## config.mk

```make
export PLATFORM = asap7
export DESIGN_NAME = manchester_decoder_mealy
export DESIGN_NICKNAME = d
export VERILOG_FILES = /design/src/rtl/manch_pkg.sv /design/src/rtl/manch_edge_sync.sv /design/src/rtl/manchester_decoder_mealy.sv
export SDC_FILE = /design/constraint.sdc
export NUM_CORES = 1
export LEC_CHECK = 0
export ABC_AREA = 1
export BUFFER_PORTS_ARGS = -buffer_cell BUFx2_ASAP7_75t_R
export CAP_MARGIN = 40
export CORE_UTILIZATION = 50
export CORNER = TC
export DETAILED_ROUTE_END_ITERATION = 6
export PLACE_DENSITY = 0.71
export SLEW_MARGIN = 20
export SYNTH_ARGS = -nofsm -noshare
export SYNTH_HDL_FRONTEND = slang
export SYNTH_SLANG_ARGS = --single-unit
```

## constraint.sdc

```tcl
# times in ps, capacitances in fF
create_clock -name clock -period 247 [get_ports clock]
set_input_delay 0 -clock clock [delete_from_list [all_inputs] [get_ports clock]]
set_output_delay 0 -clock clock [all_outputs]
set_load 2 [all_outputs]
```

## src/rtl/manch_pkg.sv

```systemverilog
// -----------------------------------------------------------------------------
// manch_pkg
// Shared types, line-coding constants and timing-window helpers for the
// Manchester decoder (manchester_decoder_mealy) and its edge front end.
// Optional feature macro used by the decoder: MANCH_DEC_GLITCH_FILTER_EN.
// -----------------------------------------------------------------------------
package manch_pkg;

  // Decoder state: searching for a mid-bit edge pair, or tracking mid-bit edges.
  typedef enum logic [0:0] {
    HUNT   = 1'b0,
    LOCKED = 1'b1
  } manch_state_e;

  // Bit 0 is "01" (rising mid-bit edge); the line rests low between frames.
  localparam logic BIT0_MID_RISE = 1'b1;
  localparam logic IDLE_LEVEL    = 1'b0;

  // Edge one half-bit after the reference edge (a bit-boundary edge).
  function automatic logic in_win_b(input int unsigned cnt,
                                    input int unsigned ovs,
                                    input int unsigned tol);
    return (cnt >= (ovs - tol)) && (cnt <= (ovs + tol));
  endfunction

  // Edge one full bit after the reference edge (the next mid-bit edge).
  function automatic logic in_win_m(input int unsigned cnt,
                                    input int unsigned ovs,
                                    input int unsigned tol);
    return (cnt >= ((2 * ovs) - tol)) && (cnt <= ((2 * ovs) + tol));
  endfunction

  // 2-of-3 majority vote.
  function automatic logic maj3(input logic a, input logic b, input logic c);
    return (a & b) | (a & c) | (b & c);
  endfunction

endpackage

```

## src/rtl/manch_edge_sync.sv

```systemverilog
// -----------------------------------------------------------------------------
// manch_edge_sync
// Brings the asynchronous Manchester line into the clock domain and flags
// level changes on it.
//   MANCH_DEC_GLITCH_FILTER_EN defined  : a registered 2-of-3 majority over the
//     last three synchronised samples feeds the edge detector; single-cycle
//     glitches vanish and the edge appears 2 cycles later.
//   MANCH_DEC_GLITCH_FILTER_EN undefined: the second synchroniser flop feeds the
//     edge detector directly.
// Ports:
//   i_clk    decoder clock, rising edge
//   i_rst_n  synchronous active-low reset
//   i_line   raw serial line
//   o_edge   level changed between the two most recent samples
//   o_rise   that change was low-to-high
// -----------------------------------------------------------------------------
module manch_edge_sync
  import manch_pkg::*;
(
  input  logic i_clk,
  input  logic i_rst_n,
  input  logic i_line,
  output logic o_edge,
  output logic o_rise
);

  logic r_s1;
  logic r_s2;
  logic r_s3;

`ifdef MANCH_DEC_GLITCH_FILTER_EN
  logic r_s4;
  logic r_flt;
  logic r_flt_d;

  // Synchroniser, sample history and registered majority filter.
  always_ff @(posedge i_clk) begin
    if (!i_rst_n) begin
      r_s1    <= IDLE_LEVEL;
      r_s2    <= IDLE_LEVEL;
      r_s3    <= IDLE_LEVEL;
      r_s4    <= IDLE_LEVEL;
      r_flt   <= IDLE_LEVEL;
      r_flt_d <= IDLE_LEVEL;
    end else begin
      r_s1    <= i_line;
      r_s2    <= r_s1;
      r_s3    <= r_s2;
      r_s4    <= r_s3;
      r_flt   <= maj3(r_s2, r_s3, r_s4);
      r_flt_d <= r_flt;
    end
  end

  assign o_edge = r_flt ^ r_flt_d;
  assign o_rise = r_flt & ~r_flt_d;
`else
  // Two-flop synchroniser plus one sample of history for edge detection.
  always_ff @(posedge i_clk) begin
    if (!i_rst_n) begin
      r_s1 <= IDLE_LEVEL;
      r_s2 <= IDLE_LEVEL;
      r_s3 <= IDLE_LEVEL;
    end else begin
      r_s1 <= i_line;
      r_s2 <= r_s1;
      r_s3 <= r_s2;
    end
  end

  assign o_edge = r_s2 ^ r_s3;
  assign o_rise = r_s2 & ~r_s3;
`endif

endmodule

```

## src/rtl/manchester_decoder_mealy.sv

```systemverilog
// -----------------------------------------------------------------------------
// manchester_decoder_mealy
// Oversampling Manchester receiver. Measures the interval between line edges,
// locks once two edges one bit period apart are seen, then emits one NRZ bit
// per mid-bit edge. Boundary edges (half a bit after a mid edge) are ignored;
// any other interval while locked is a coding error. A silent line for longer
// than one bit period plus tolerance ends the frame.
// Optional feature macro: MANCH_DEC_GLITCH_FILTER_EN (see manch_edge_sync).
// Parameters:
//   OVS  clock cycles per half-bit, 4..64
//   TOL  edge timing tolerance in cycles, 0 <= TOL < OVS/2
// Ports:
//   clock      decoder clock, rising edge
//   reset_b    synchronous active-low reset
//   line_in    Manchester line, unsynchronised
//   bit_out    recovered bit, valid when bit_valid is high; held otherwise
//   bit_valid  one-cycle strobe per recovered bit
//   locked     high while tracking mid-bit edges
//   code_err   one-cycle strobe on an illegal edge interval while locked
// -----------------------------------------------------------------------------
module manchester_decoder_mealy
  import manch_pkg::*;
#(
  parameter int unsigned OVS = 4,
  parameter int unsigned TOL = 1
) (
  input  logic clock,
  input  logic reset_b,
  input  logic line_in,
  output logic bit_out,
  output logic bit_valid,
  output logic locked,
  output logic code_err
);

  localparam int unsigned CNT_MAX = 4 * OVS;
  localparam int unsigned CW      = $clog2(4 * OVS + 1);
  localparam int unsigned EOF_CNT = 2 * OVS + TOL + 1;

  manch_state_e   r_state;
  logic [CW-1:0]  r_cnt;
  logic           r_have_edge;
  logic           r_bit_out;
  logic           r_bit_valid;
  logic           r_locked;
  logic           r_code_err;

  manch_state_e   w_state_nxt;
  logic [CW-1:0]  w_cnt_nxt;
  logic [CW-1:0]  w_cnt_now;
  logic           w_have_edge_nxt;
  logic           w_bit_nxt;
  logic           w_valid_nxt;
  logic           w_err_nxt;
  logic           w_edge;
  logic           w_rise;
  logic           w_bit;
  logic           w_in_b;
  logic           w_in_m;

  manch_edge_sync u_edge_sync (
    .i_clk   (clock),
    .i_rst_n (reset_b),
    .i_line  (line_in),
    .o_edge  (w_edge),
    .o_rise  (w_rise)
  );

  // r_cnt is cleared in the cycle of a reference edge, so the elapsed cycle
  // count seen by an edge in the current cycle is r_cnt + 1 (saturating).
  assign w_cnt_now = (r_cnt == CW'(CNT_MAX)) ? r_cnt : (r_cnt + CW'(1));
  assign w_in_b    = in_win_b(32'(w_cnt_now), OVS, TOL);
  assign w_in_m    = in_win_m(32'(w_cnt_now), OVS, TOL);
  assign w_bit     = w_rise ^ BIT0_MID_RISE;

  // Next-state, interval counter and strobe decisions.
  always_comb begin
    w_state_nxt     = r_state;
    w_cnt_nxt       = w_cnt_now;
    w_have_edge_nxt = r_have_edge;
    w_bit_nxt       = r_bit_out;
    w_valid_nxt     = 1'b0;
    w_err_nxt       = 1'b0;
    case (r_state)
      HUNT: begin
        if (w_edge) begin
          w_cnt_nxt       = '0;
          w_have_edge_nxt = 1'b1;
          // Two edges a bit period apart must both be mid-bit edges.
          if (r_have_edge && w_in_m) begin
            w_state_nxt = LOCKED;
            w_valid_nxt = 1'b1;
            w_bit_nxt   = w_bit;
          end else begin
            w_state_nxt = HUNT;
          end
        end else if (w_cnt_now == CW'(CNT_MAX)) begin
          w_have_edge_nxt = 1'b0;
        end else begin
          w_have_edge_nxt = r_have_edge;
        end
      end
      LOCKED: begin
        if (w_edge) begin
          if (w_in_b) begin
            // Boundary edge: keep timing from the previous mid-bit edge.
            w_cnt_nxt = w_cnt_now;
          end else if (w_in_m) begin
            w_cnt_nxt   = '0;
            w_valid_nxt = 1'b1;
            w_bit_nxt   = w_bit;
          end else begin
            // Bad interval; the offending edge seeds the next lock search.
            w_cnt_nxt       = '0;
            w_err_nxt       = 1'b1;
            w_state_nxt     = HUNT;
            w_have_edge_nxt = 1'b1;
          end
        end else if (w_cnt_now == CW'(EOF_CNT)) begin
          w_state_nxt     = HUNT;
          w_have_edge_nxt = 1'b0;
        end else begin
          w_state_nxt = LOCKED;
        end
      end
      default: begin
        w_state_nxt     = HUNT;
        w_cnt_nxt       = '0;
        w_have_edge_nxt = 1'b0;
      end
    endcase
  end

  // State, counter and registered outputs.
  always_ff @(posedge clock) begin
    if (!reset_b) begin
      r_state     <= HUNT;
      r_cnt       <= '0;
      r_have_edge <= 1'b0;
      r_bit_out   <= 1'b0;
      r_bit_valid <= 1'b0;
      r_locked    <= 1'b0;
      r_code_err  <= 1'b0;
    end else begin
      r_state     <= w_state_nxt;
      r_cnt       <= w_cnt_nxt;
      r_have_edge <= w_have_edge_nxt;
      r_bit_out   <= w_bit_nxt;
      r_bit_valid <= w_valid_nxt;
      r_locked    <= (w_state_nxt == LOCKED);
      r_code_err  <= w_err_nxt;
    end
  end

  assign bit_out   = r_bit_out;
  assign bit_valid = r_bit_valid;
  assign locked    = r_locked;
  assign code_err  = r_code_err;

endmodule

```

==> Word level (Yosys, flattened, before mapping) <==
Cells that the tools add are included.
{ "op_classes": {"addsub": 1, "n_mux": 29, "eq_ne": 12, "order_cmp": 4, "n_reduce_logical": 6, "n_bitwise": 7} }
{ "ops": {"columns": ["cell", "n"], "rows": [
  ["two-way mux 1 bit", 20],
  ["two-way mux 5 bit", 4],
  ["equality test 5 bit, second input constant", 2],
  ["case mux 5 bit (2 select lines)", 1],
  ["case mux 1 bit (2 select lines)", 4],
  ["!= test 2 x 1 -> 1 bit, second input constant", 3],
  ["!= test 3 bit, second input constant", 2],
  ["adder 5 x 1 -> 5 bit, second input constant", 1],
  ["equality test 5 x 4 -> 1 bit, second input constant", 1],
  ["greater-or-equal comparator 5 x 2 -> 1 bit, second input constant", 1],
  ["greater-or-equal comparator 5 x 3 -> 1 bit, second input constant", 1],
  ["<= comparator 5 x 3 -> 1 bit, second input constant", 1],
  ["<= comparator 5 x 4 -> 1 bit, second input constant", 1],
  ["inverter 1 bit", 5],
  ["AND reduction 5 bit", 1],
  ["!= test 2 bit, second input constant", 2],
  ["AND reduction 4 bit", 1],
  ["OR reduction 4 bit", 1],
  ["logical AND 1 bit", 3],
  ["!= test 3 x 1 -> 1 bit, second input constant", 1],
  ["!= test 3 x 2 -> 1 bit, second input constant", 1],
  ["bitwise AND 1 bit", 1],
  ["XOR 1 bit", 1]
]} }
{ "word_totals": {"out_inout_bits": 4, "wordCells": 68, "in_bits": 3, "register_bits": 13} }

==> Depth between registers and ports, before layout <==
Gate-level depths: netlist of run 1.
{ "depth": {"word_depth": 8, "ltp_mapped": 10} }

==> Cells and area by module <==
From an unflattened synthesis of run 1, not the netlist that was laid out.
{ "unflattened": {"cells_unflattened": 92, "hier_area_um2": 11.095} }
{ "by_module_without_submodules": {"columns": ["mod", "area_each_um2", "cells_per_inst", "instances"], "rows": [
  ["manchester_decoder_mealy", 9.608, 82, 1],
  ["manch_edge_sync", 1.487, 10, 1]
]} }

==> Worst setup path after synthesis of run 1 <==
Ideal clock, no wire load.
{ "synth_path": {"path_type": "register -> register", "from": "register r_cnt[1]", "to": "register r_have_edge", "setup_slack_ps": -10.9, "setup_ps": 20.8, "required_time_ps": 226.2, "arrival_time_ps": 237.2, "path_stages_with_launch": 10, "cell_sequence": "DFFHQNx1 -> NOR2x2 -> AOI21x1 -> INVx2 -> AOI21x1 -> NAND2x1 -> AOI21x1 -> AND2x2 -> OAI21x1 -> AOI21x1"} }
{ "synth_between": {"elab_chain_len": 6, "word_cells_on_any_way": 16, "classes_between": "add/sub (1); order compare (4); eq/ne (7); mux (1); reduce/logical (3)"} }
{ "synth_rtl": {"columns": ["element", "line_no", "source"], "rows": [
  ["start, declared", "manchester_decoder_mealy.sv:41", "logic [CW-1:0] r_cnt;"],
  ["start signal, assigned", "manchester_decoder_mealy.sv:146", "r_cnt <= w_cnt_nxt;"],
  ["adder 5 x 1 -> 5 bit / equality test 5 bit (equally long branches)", "manchester_decoder_mealy.sv:71", "assign w_cnt_now = (r_cnt == CW'(CNT_MAX)) ? r_cnt : (r_cnt + CW'(1));"],
  ["two-way mux 5 bit (*)", "manchester_decoder_mealy.sv:71", null],
  ["greater-or-equal comparator 5 x 3 -> 1 bit, or another cell as far along", "manch_pkg.sv:30", "return (cnt >= ((2 * ovs) - tol)) && (cnt <= ((2 * ovs) + tol));"],
  ["logical AND 1 bit (on tied branches)", "manch_pkg.sv:30, manch_pkg.sv:23", null],
  ["!= test 3 bit (no source line)", null, null],
  ["AND reduction 4 bit (no source line) (*)", null, null],
  ["end signal, assigned", "manchester_decoder_mealy.sv:147", "r_have_edge <= w_have_edge_nxt;"],
  ["end, declared", "manchester_decoder_mealy.sv:42", "logic r_have_edge;"]
]} }
Every way passes the cells marked *; elsewhere a longest branch is shown, timed or not.
A chain may end at the register's enable or synchronous reset.

==> Worst setup path in the final report of run 1 <==
Ends and elaborated chain as after synthesis.

==> impl_metrics.yaml, run 1 <==
placement:
  placed_cells: 132
  place_ws_ps: -11.6
  hpwl_um: 130
  io_buffers: 6
  gp_congestion: 0.479
  place_area_um2: 12.9
route:
  drt-wirelength-per-cell_um: 1.18
  drc_errors: 0
  drtAntennaViolNets: 0
  via_count: 770
  vias_per_cell: 5.20
  wl_m3_um: 84
  routed_wl_um: 175
  drtPass1Iterations: 2
  wl_m2_um: 75
  first_iter_violations: 8
  dr_wl_m4_um: 11
cts:
  cts.reportedPaths.clkPinSlew_ps: 27
  cts_tree: "built"
  cts_buffers: 3
  cts_max_level: 1
  clock_path_buffers: 2
  clock_tree.root_cell: "BUFx2"
  insertion_delay_ps: 43
  cts_sinks: 13
setup_path:
  worstPathArrival_ps: 282
  reg2reg_setup_slack_ps: -5
  max_stage_delay_ps: 66
  cp-end-kind: "register"
  r2r_end: "r_have_edge"
  slowest_stage: "DFFHQNx1"
  cp-start-kind: "register"
  critical_path_class: "reg -> reg"
  timing.rr.start: "r_cnt[1]"
  crit_fanout: 4
  reg2regPathDepth: 9
  worst_ep_required_time_ps: 277
  crit_chain: "BUFx3 > XOR2x2 > NAND2x1 > OAI21x1 > NOR2x2 > AOI21x1 > AND2x2 > OAI21x1 > AOI21x1"
die:
  core-area_um2: 19.8
  fp.dieH_um: 6.63
  start_util: 0.540
  num_rows: 16
  die_area_um2: 43.9
  die_w_um: 6.63
  io_pins: 7
power_and_ir_drop:
  max-vdd-ir-drop_uv: 3710
  power_mw: 0.146
  power.leakage_nw: 14.1
  power_density_nw_per_um2: 10200
run:
  max_cap_violations: 0
sta:
  slew_headroom: 0.836
  fin_ws_ps: -4.77
  final_hold_viol_count: 0
  tightest_slew_ps: 52.3
  fin_crit_sh: 1.02
  clock.fmax_mhz: 3970
  slew_viol_final: 0
  setup_viol: 3
  period_minus_slack_ps: 252
  final.setup_skew_ps: 3.47
  fin_tns_setup_ps: -11.0
  rsz0062_at_grt: "yes"
  hold_ws_ps: 12.8
logic_synthesis:
  async_flop_share: 0
  synth_common_cells: "INVx1 (16), DFFHQNx1 (13), AOI21x1 (9)"
  yosys_warnings: 1
  seq_area_frac_synth: 0.354
  synthesis.area_um2: 10.7
  synth.most_common_cell: "INVx1"
  netlist_instances: 84
  ys_seq_elements: 13
  ys.flop_type: "DFFHQNx1"
  netlist.area_leader.share: 0.354
  synth_top_area_cell: "DFFHQNx1"
  syn-mean-instance-area_um2: 0.127
  synthTopCellsByArea: "DFFHQNx1 (35%), AOI21x1 (9.8%), INVx1 (6.5%)"
  synth_nets: 87
  synth_cell_types: 25
grt:
  grt_max_degree: 9
  grt_pass1_vias: 723
  grt_pass1_wl_um: 286
  overflow: 0
  grt_usage: 0.0529
min_path:
  hp-class: "in -> reg"
  hold_path_end: "r_cnt[3]"
  whs_path_depth: 4
  hp-start: "reset_b"
status:
  violations: "setup timing"
  outcome: "finished with violations"
layout:
  drive_above_1_share: 0.431
  fin_area_um2: 14.3
  stdcell_count: 148
  nets: 120
  n_antenna_cell: 0
  final_core_util: 0.721
  area_growth_pct: 33.6
  top_register: "r_cnt"
  largest_register_ffs: 5
## where the power goes
group | leakage (nW) | internal, mW | total, mW | switching, mW
sequential | 2.88 | 0.0646 | 0.0666 | 0.00195
clock | 0.512 | 0.0294 | 0.0513 | 0.0220
combinational | 10.7 | 0.0134 | 0.0279 | 0.0145
total | 14.1 | 0.107 | 0.146 | 0.0384
## logic make-up (layout without fill, tap and decap cells)
group / after synthesis / in the layout / share of synthesized area
buffers and inverters: 19 / 51 / 0.0899
AO/OA/AOI/OAI: 18 / 18 / 0.202
flip-flops: 13 / 13 / 0.354
XOR/XNOR: 4 / 4 / 0.0599
AND/OR/NAND/NOR: 30 / 30 / 0.294
## cell usage in the layout, fill, tap and decap left out
cell,count
XNOR2x2,1
OR3x1,1
BUFx2,14
INVx1,15
NAND2x2,1
XOR2x2,3
AND2x2,4
AO21x1,2
NAND2x1,6
OR3x2,1
NAND3x2,1
AND3x1,1
NAND3x1,1
INVx2,3
OR2x2,1
NOR2x2,2
OAI21x1,5
OAI22x1,1
DFFHQNx1,13
AOI21x1,9
BUFx3,18
AOI221x1,1
NOR2x1,8
AND4x1,1
OR4x1,1
OR5x1,1
BUFx10,1
## per-layer routing
metal  vias up  share of wire  track usage
M1         328              -            -
M4           5          0.063       0.0206
M3          27           0.48       0.0981
M2         410           0.43        0.119
M7           -              0            0
M5           0          0.023       0.0231
M6           0              0            0
## how the worst max path moves through the flow
| stage | to | slack (ps) | start | cells after the start |
|---|---|---|---|---|
| 2_1_floorplan | r_have_edge | -11 | r_cnt[1] | 9 |
| 3_3_place_gp | locked | -11 | r_cnt[2] | 8 |
| 3_5_place_dp | locked | -12 | r_cnt[2] | 8 |
| 4_1_cts | r_have_edge | -2 | r_cnt[1] | 9 |
| 5_1_grt | r_have_edge | -13 | r_cnt[1] | 9 |
| 6_report | r_have_edge | -5 | r_cnt[1] | 9 |
## final cells by class
| cell class | instances | area, um2 |
|---|---|---|
| timing repair buffer | 29 | 2.38 |
| sequential | 13 | 3.79 |
| tap | 32 | 0.933 |
| inverter | 18 | 0.831 |
| clock buffer | 4 | 0.423 |
| fill | 99 | 5.53 |
| multi-input combinational | 52 | 5.95 |
## timing repair
item                                    CTS  global route
hold endpoints to repair                  2             0
endpoints found under the setup margin    4             5
setup buffers                             4             3
hold buffers                              5             0
pin swaps                                 3             4
resized for setup                         1             0
## worst max-delay path, delay by kind of cell, from the launching register on
family          cells  cell delay [ps]
flops               1               66
compound gates      4               56
simple gates        3               51
xor+xnor            1               36
buf+inv             1               29
Power figures use the tool's default switching activity.
==> run 2: changes to the inputs <==
Settings changed: BUFFER_PORTS_ARGS -buffer_cell BUFx2_ASAP7_75t_R to unset, CORE_UTILIZATION 50 to 54, DONT_BUFFER_PORTS set to 1, PLACE_DENSITY 0.71 to 0.72.
==> impl_metrics.yaml, run 2 (synthesis gave the netlist of run 1 again) <==
cts:
  cts_max_level: 1
  cts.reportedPaths.clkPinSlew_ps: 26
  clock_tree.root_cell: "BUFx2"
  cts_sinks: 13
  clock_path_buffers: 2
  cts_tree: "built"
  cts_buffers: 3
  insertion_delay_ps: 42
route:
  vias_per_cell: 5.11
  drc_errors: 0
  via_count: 746
  routed_wl_um: 157
  first_iter_violations: 5
  drt-wirelength-per-cell_um: 1.08
  drtPass1Iterations: 2
  drtAntennaViolNets: 0
sta:
  fin_crit_sh: 1.02
  setup_viol: 3
  fin_ws_ps: -6.06
  hold_ws_ps: 1.02
  tightest_slew_ps: 83.6
  slew_headroom: 0.739
  fin_tns_setup_ps: -13.3
  rsz0062_at_grt: "yes"
  clock.fmax_mhz: 3950
  period_minus_slack_ps: 253
  final_hold_viol_count: 0
  slew_viol_final: 0
  final.setup_skew_ps: 2.93
power_and_ir_drop:
  switching_share: 0.259
  clockPowerShare: 0.352
  p_sw_mw: 0.0375
  p_seq_frac: 0.460
  power_mw: 0.145
  max-vdd-ir-drop_uv: 4520
  power_frac_comb: 0.188
  power.leakage_nw: 14.0
  power_density_nw_per_um2: 10200
  intPower_mw: 0.107
grt:
  grt_pass1_wl_um: 282
  grt_usage: 0.0522
  grt_max_degree: 9
  overflow: 0
  grt_pass1_vias: 723
die:
  die_area_um2: 41.6
  fp.dieH_um: 6.45
  die_w_um: 6.45
  core-area_um2: 18.9
  num_rows: 16
  start_util: 0.566
  io_pins: 7
setup_path:
  worstPathArrival_ps: 282
  max_stage_delay_ps: 65
  worst_ep_required_time_ps: 276
  cp-start-kind: "register"
  critical_path_class: "reg -> reg"
  crit_fanout: 5
  crit_chain: "NOR2x2 > NAND2x2 > XOR2x2 > INVx2 > NAND3x2 > OR3x2 > NAND2x1 > AOI21x1"
  cp_top_family: "simple AND/OR/NAND/NOR gates"
  cp-end-kind: "register"
  slowest_stage: "DFFHQNx1"
  critPathBufInv: 1
placement:
  place_area_um2: 12.7
  placed_cells: 129
  gp_congestion: 0.489
  hpwl_um: 126
  io_buffers: 0
layout:
  largest_register_ffs: 5
  ff_latch_area_um2: 3.79
  drive_above_1_share: 0.421
  fillCellCount: 106
  n_antenna_cell: 0
  top_register: "r_cnt"
  nets: 118
  final_common_cell: "BUFx3"
  multi_input_comb_area_um2: 5.95
  layout_common_cells: "BUFx3 (19), INVx1 (15), DFFHQNx1 (13)"
  fin_area_um2: 14.2
  area_growth_pct: 32.4
  stdcell_count: 146
status:
  violations: "setup timing"
  outcome: "finished with violations"
min_path:
  hp-class: "in -> reg"
run:
  max_cap_violations: 0
[run 2: layout make-up]
type	instances	share of cell area
Inverter	18	0.0586
Timing Repair Buffer	27	0.158
Multi-Input combinational cell	52	0.420
Tap cell	32	0.0658
Clock buffer	4	0.0298
Sequential cell	13	0.267
[run 2: power by group through the flow]
| stage | clock [mW] | sequential [mW] | combinational (mW) |
|---|---|---|---|
| floorplan | 0 | 0.0692 | 0.0181 |
| global placement | 0 | 0.0691 | 0.0233 |
| detailed placement | 0 | 0.0691 | 0.0236 |
| CTS | 0.0510 | 0.0665 | 0.0265 |
| global route | 0.0532 | 0.0667 | 0.0285 |
| finish | 0.0510 | 0.0665 | 0.0271 |
[run 2: path summary, 6_finish.rpt]
path | start | end | slack, ps | cells after the start
setup reg to reg | r_cnt[0] | bit_out | -6 | 8
hold / removal | reset_b | r_cnt[1] | 1 | 4
hold reg to reg | u_edge_sync.r_s1 | u_edge_sync.r_s2 | 51 | 1
setup / recovery | r_cnt[0] | bit_out | -6 | 8
[run 2: what timing repair did]
action / CTS / global route
pin swaps: 3 / 5
gates cloned: 0 / 0
hold buffers: 8 / 0
setup buffers: 3 / 2
endpoints found under the setup margin: 4 / 5
hold endpoints to repair: 12 / 0
gates resized for setup: 1 / 0
[run 2: layer usage]
layer  wire (um)  GRT usage  up-vias
M6             0          0        0
M1             -          -      324
M4            10     0.0212        6
M5             4     0.0176        0
M3            76      0.103       25
M2            66      0.113      391
M7             0          0        -
[run 2: stage by stage]
stage / util / setup WS (ps)
global route: 0.750 / -14.5
finish: 0.750 / -6.06
detailed placement: 0.673 / -13.3
CTS: 0.741 / -5.43
floorplan: - / -10.6
global placement: 0.673 / -8.94
[run 2: worst min-delay path, delay by kind of cell]
kind	cells	cell delay [ps]
AO/OA/AOI/OAI	1	12
buffers and inverters	2	40
AND/OR/NAND/NOR	1	8
==> run 3: changes to the inputs <==
Settings changed: ABC_AREA 1 to unset, CORE_UTILIZATION 54 to 53, PLACE_DENSITY 0.72 to 0.71.
==> impl_metrics.yaml, run 3 <==
layout:
  layout_common_cells: "DFFHQNx1 (13), INVx1 (11), BUFx2 (10)"
  area_growth_pct: 15.8
  drive_above_1_share: 0.451
  top_register: "r_cnt"
  largest_register_ffs: 5
  n_antenna_cell: 0
  nets: 86
  fin_area_um2: 10.8
  final_core_util: 0.640
  final_common_cell: "DFFHQNx1"
logic_synthesis:
  yosys_warnings: 1
  synthTopCellsByArea: "DFFHQNx1 (41%), AND3x1 (7.5%), AND2x2 (6.6%)"
  synth_common_cells: "DFFHQNx1 (13), INVx1 (11), AND3x1 (8)"
  ys.flop_type: "DFFHQNx1"
  synth_nets: 76
  synth.most_common_cell: "DFFHQNx1"
  ys_seq_elements: 13
  synth_cell_types: 24
  netlist_instances: 73
  async_flop_share: 0
  seq_area_frac_synth: 0.408
  synthesis.area_um2: 9.30
  netlist.area_leader.share: 0.408
  synth_top_area_cell: "DFFHQNx1"
  syn-mean-instance-area_um2: 0.127
cts:
  insertion_delay_ps: 41
  cts_max_level: 1
  cts_sinks: 13
  cts_resized: 0
  clock_path_buffers: 2
  cts_tree: "built"
  clock_tree.root_cell: "BUFx2"
  cts.reportedPaths.clkPinSlew_ps: 24
  cts_buffers: 3
grt:
  overflow: 0
  grt_pass1_wl_um: 253
  grt_pass1_vias: 617
  grt_max_degree: 12
  grt_usage: 0.0552
die:
  die_w_um: 6.19
  fp.dieH_um: 6.19
  die_area_um2: 38.3
  start_util: 0.552
  num_rows: 15
  io_pins: 7
  core-area_um2: 16.8
sta:
  tightest_slew_ps: 75.1
  final_hold_viol_count: 0
  rsz0062_at_grt: "no"
  slew_headroom: 0.765
  fin_crit_sh: 0.946
  period_minus_slack_ps: 234
  setup_viol: 0
  fin_ws_ps: 13.3
  hold_ws_ps: 3.73
  fin_tns_setup_ps: 0
  slew_viol_final: 0
  final.setup_skew_ps: 2.47
  clock.fmax_mhz: 4280
route:
  drtAntennaViolNets: 0
  dr_wl_m4_um: 11
  first_iter_violations: 34
  wl_m3_um: 67
  vias_per_cell: 5.54
  drtPass1Iterations: 2
  drt-wirelength-per-cell_um: 1.25
  routed_wl_um: 140
  drc_errors: 0
  wl_m2_um: 54
  via_count: 620
setup_path:
  worstPathArrival_ps: 273
  cp-start-kind: "register"
  crit_fanout: 8
  critical_path_class: "reg -> reg"
  worst_ep_required_time_ps: 286
  slowest_stage: "DFFHQNx1"
  cp-end-kind: "register"
  crit_chain: "INVx3 > OR5x1 > OA211x2 > OR3x1 > AND4x2"
  max_stage_delay_ps: 84
placement:
  hpwl_um: 102
  place_ws_ps: 15.4
  io_buffers: 0
  gp_congestion: 0.461
  place_area_um2: 10.0
power_and_ir_drop:
  power_density_nw_per_um2: 11000
  power.leakage_nw: 9.74
  max-vdd-ir-drop_uv: 2710
min_path:
  hp-class: "in -> reg"
run:
  max_cap_violations: 0
status:
  outcome: "completed"
-- run 3: cell count changes after synthesis, sizes merged, moves of 4 or more --
cell / delta
NOR2: -9
AND3: +8
AOI21: -8
OA21: +6
INV: -5
NAND2: -5
OAI21: -5
OA211: +4
-- run 3: per-stage QoR --
step / total power, mW / cells
after floorplan: 0.0818 / 73
after global placement: 0.0829 / 102
after detailed placement: 0.0830 / 102
after CTS: 0.120 / 112
after global routing: 0.122 / 112
final: 0.119 / 112
-- run 3: logic make-up (layout without fill, tap and decap cells) --
family / Yosys count / in the layout / synth area share
buf+inv: 15 / 24 / 0.0893
xor+xnor: 4 / 4 / 0.0690
flops: 13 / 13 / 0.408
compound gates: 13 / 13 / 0.147
simple gates: 28 / 28 / 0.287
-- run 3: layout make-up --
cell class                      instances  area (um2)
Timing Repair Buffer                    7       0.525
Inverter                               13       0.612
Clock buffer                            4       0.292
Tap cell                               30       0.875
Multi-Input combinational cell         45        4.68
Fill cell                              85        6.07
Sequential cell                        13        3.79
-- run 3: worst paths after layout --
path	from	endpoint	slack, ps	cells past startpoint
setup / recovery	r_cnt[3]	r_have_edge	13	5
hold / removal	reset_b	r_cnt[3]	4	3
setup reg to reg	r_cnt[3]	r_have_edge	13	5
hold reg to reg	u_edge_sync.r_s1	u_edge_sync.r_s2	60	2
-- run 3: power breakdown --
| group | internal, mW | leakage (nW) | switching, mW |
|---|---|---|---|
| clock network | 0.0164 | 0.273 | 0.0201 |
| registers | 0.0645 | 2.88 | 0.00218 |
| logic | 0.00865 | 6.58 | 0.00705 |
-- run 3: what timing repair did --
action | in CTS | in global routing
setup buffers | 0 | 0
endpoints found under the hold margin | 13 | 0
hold buffers | 6 | 0
setup endpoints to repair | 0 | 0
-- run 3: worst max-delay path: cells and delay by family (launching register included) --
family                 cells  cell delay, ps
AND/OR/NAND/NOR            3              95
AO/OA/AOI/OAI              1              36
flip-flops                 1              84
buffers and inverters      1              15
-- run 3: per-layer routing --
layer  GRT usage  share of wire  vias up
M7             0              0        -
M5        0.0348          0.043        0
M3         0.107           0.48       31
M4        0.0187          0.079        7
M6             0              0        0
M1             -              -      263
M2         0.111           0.39      319
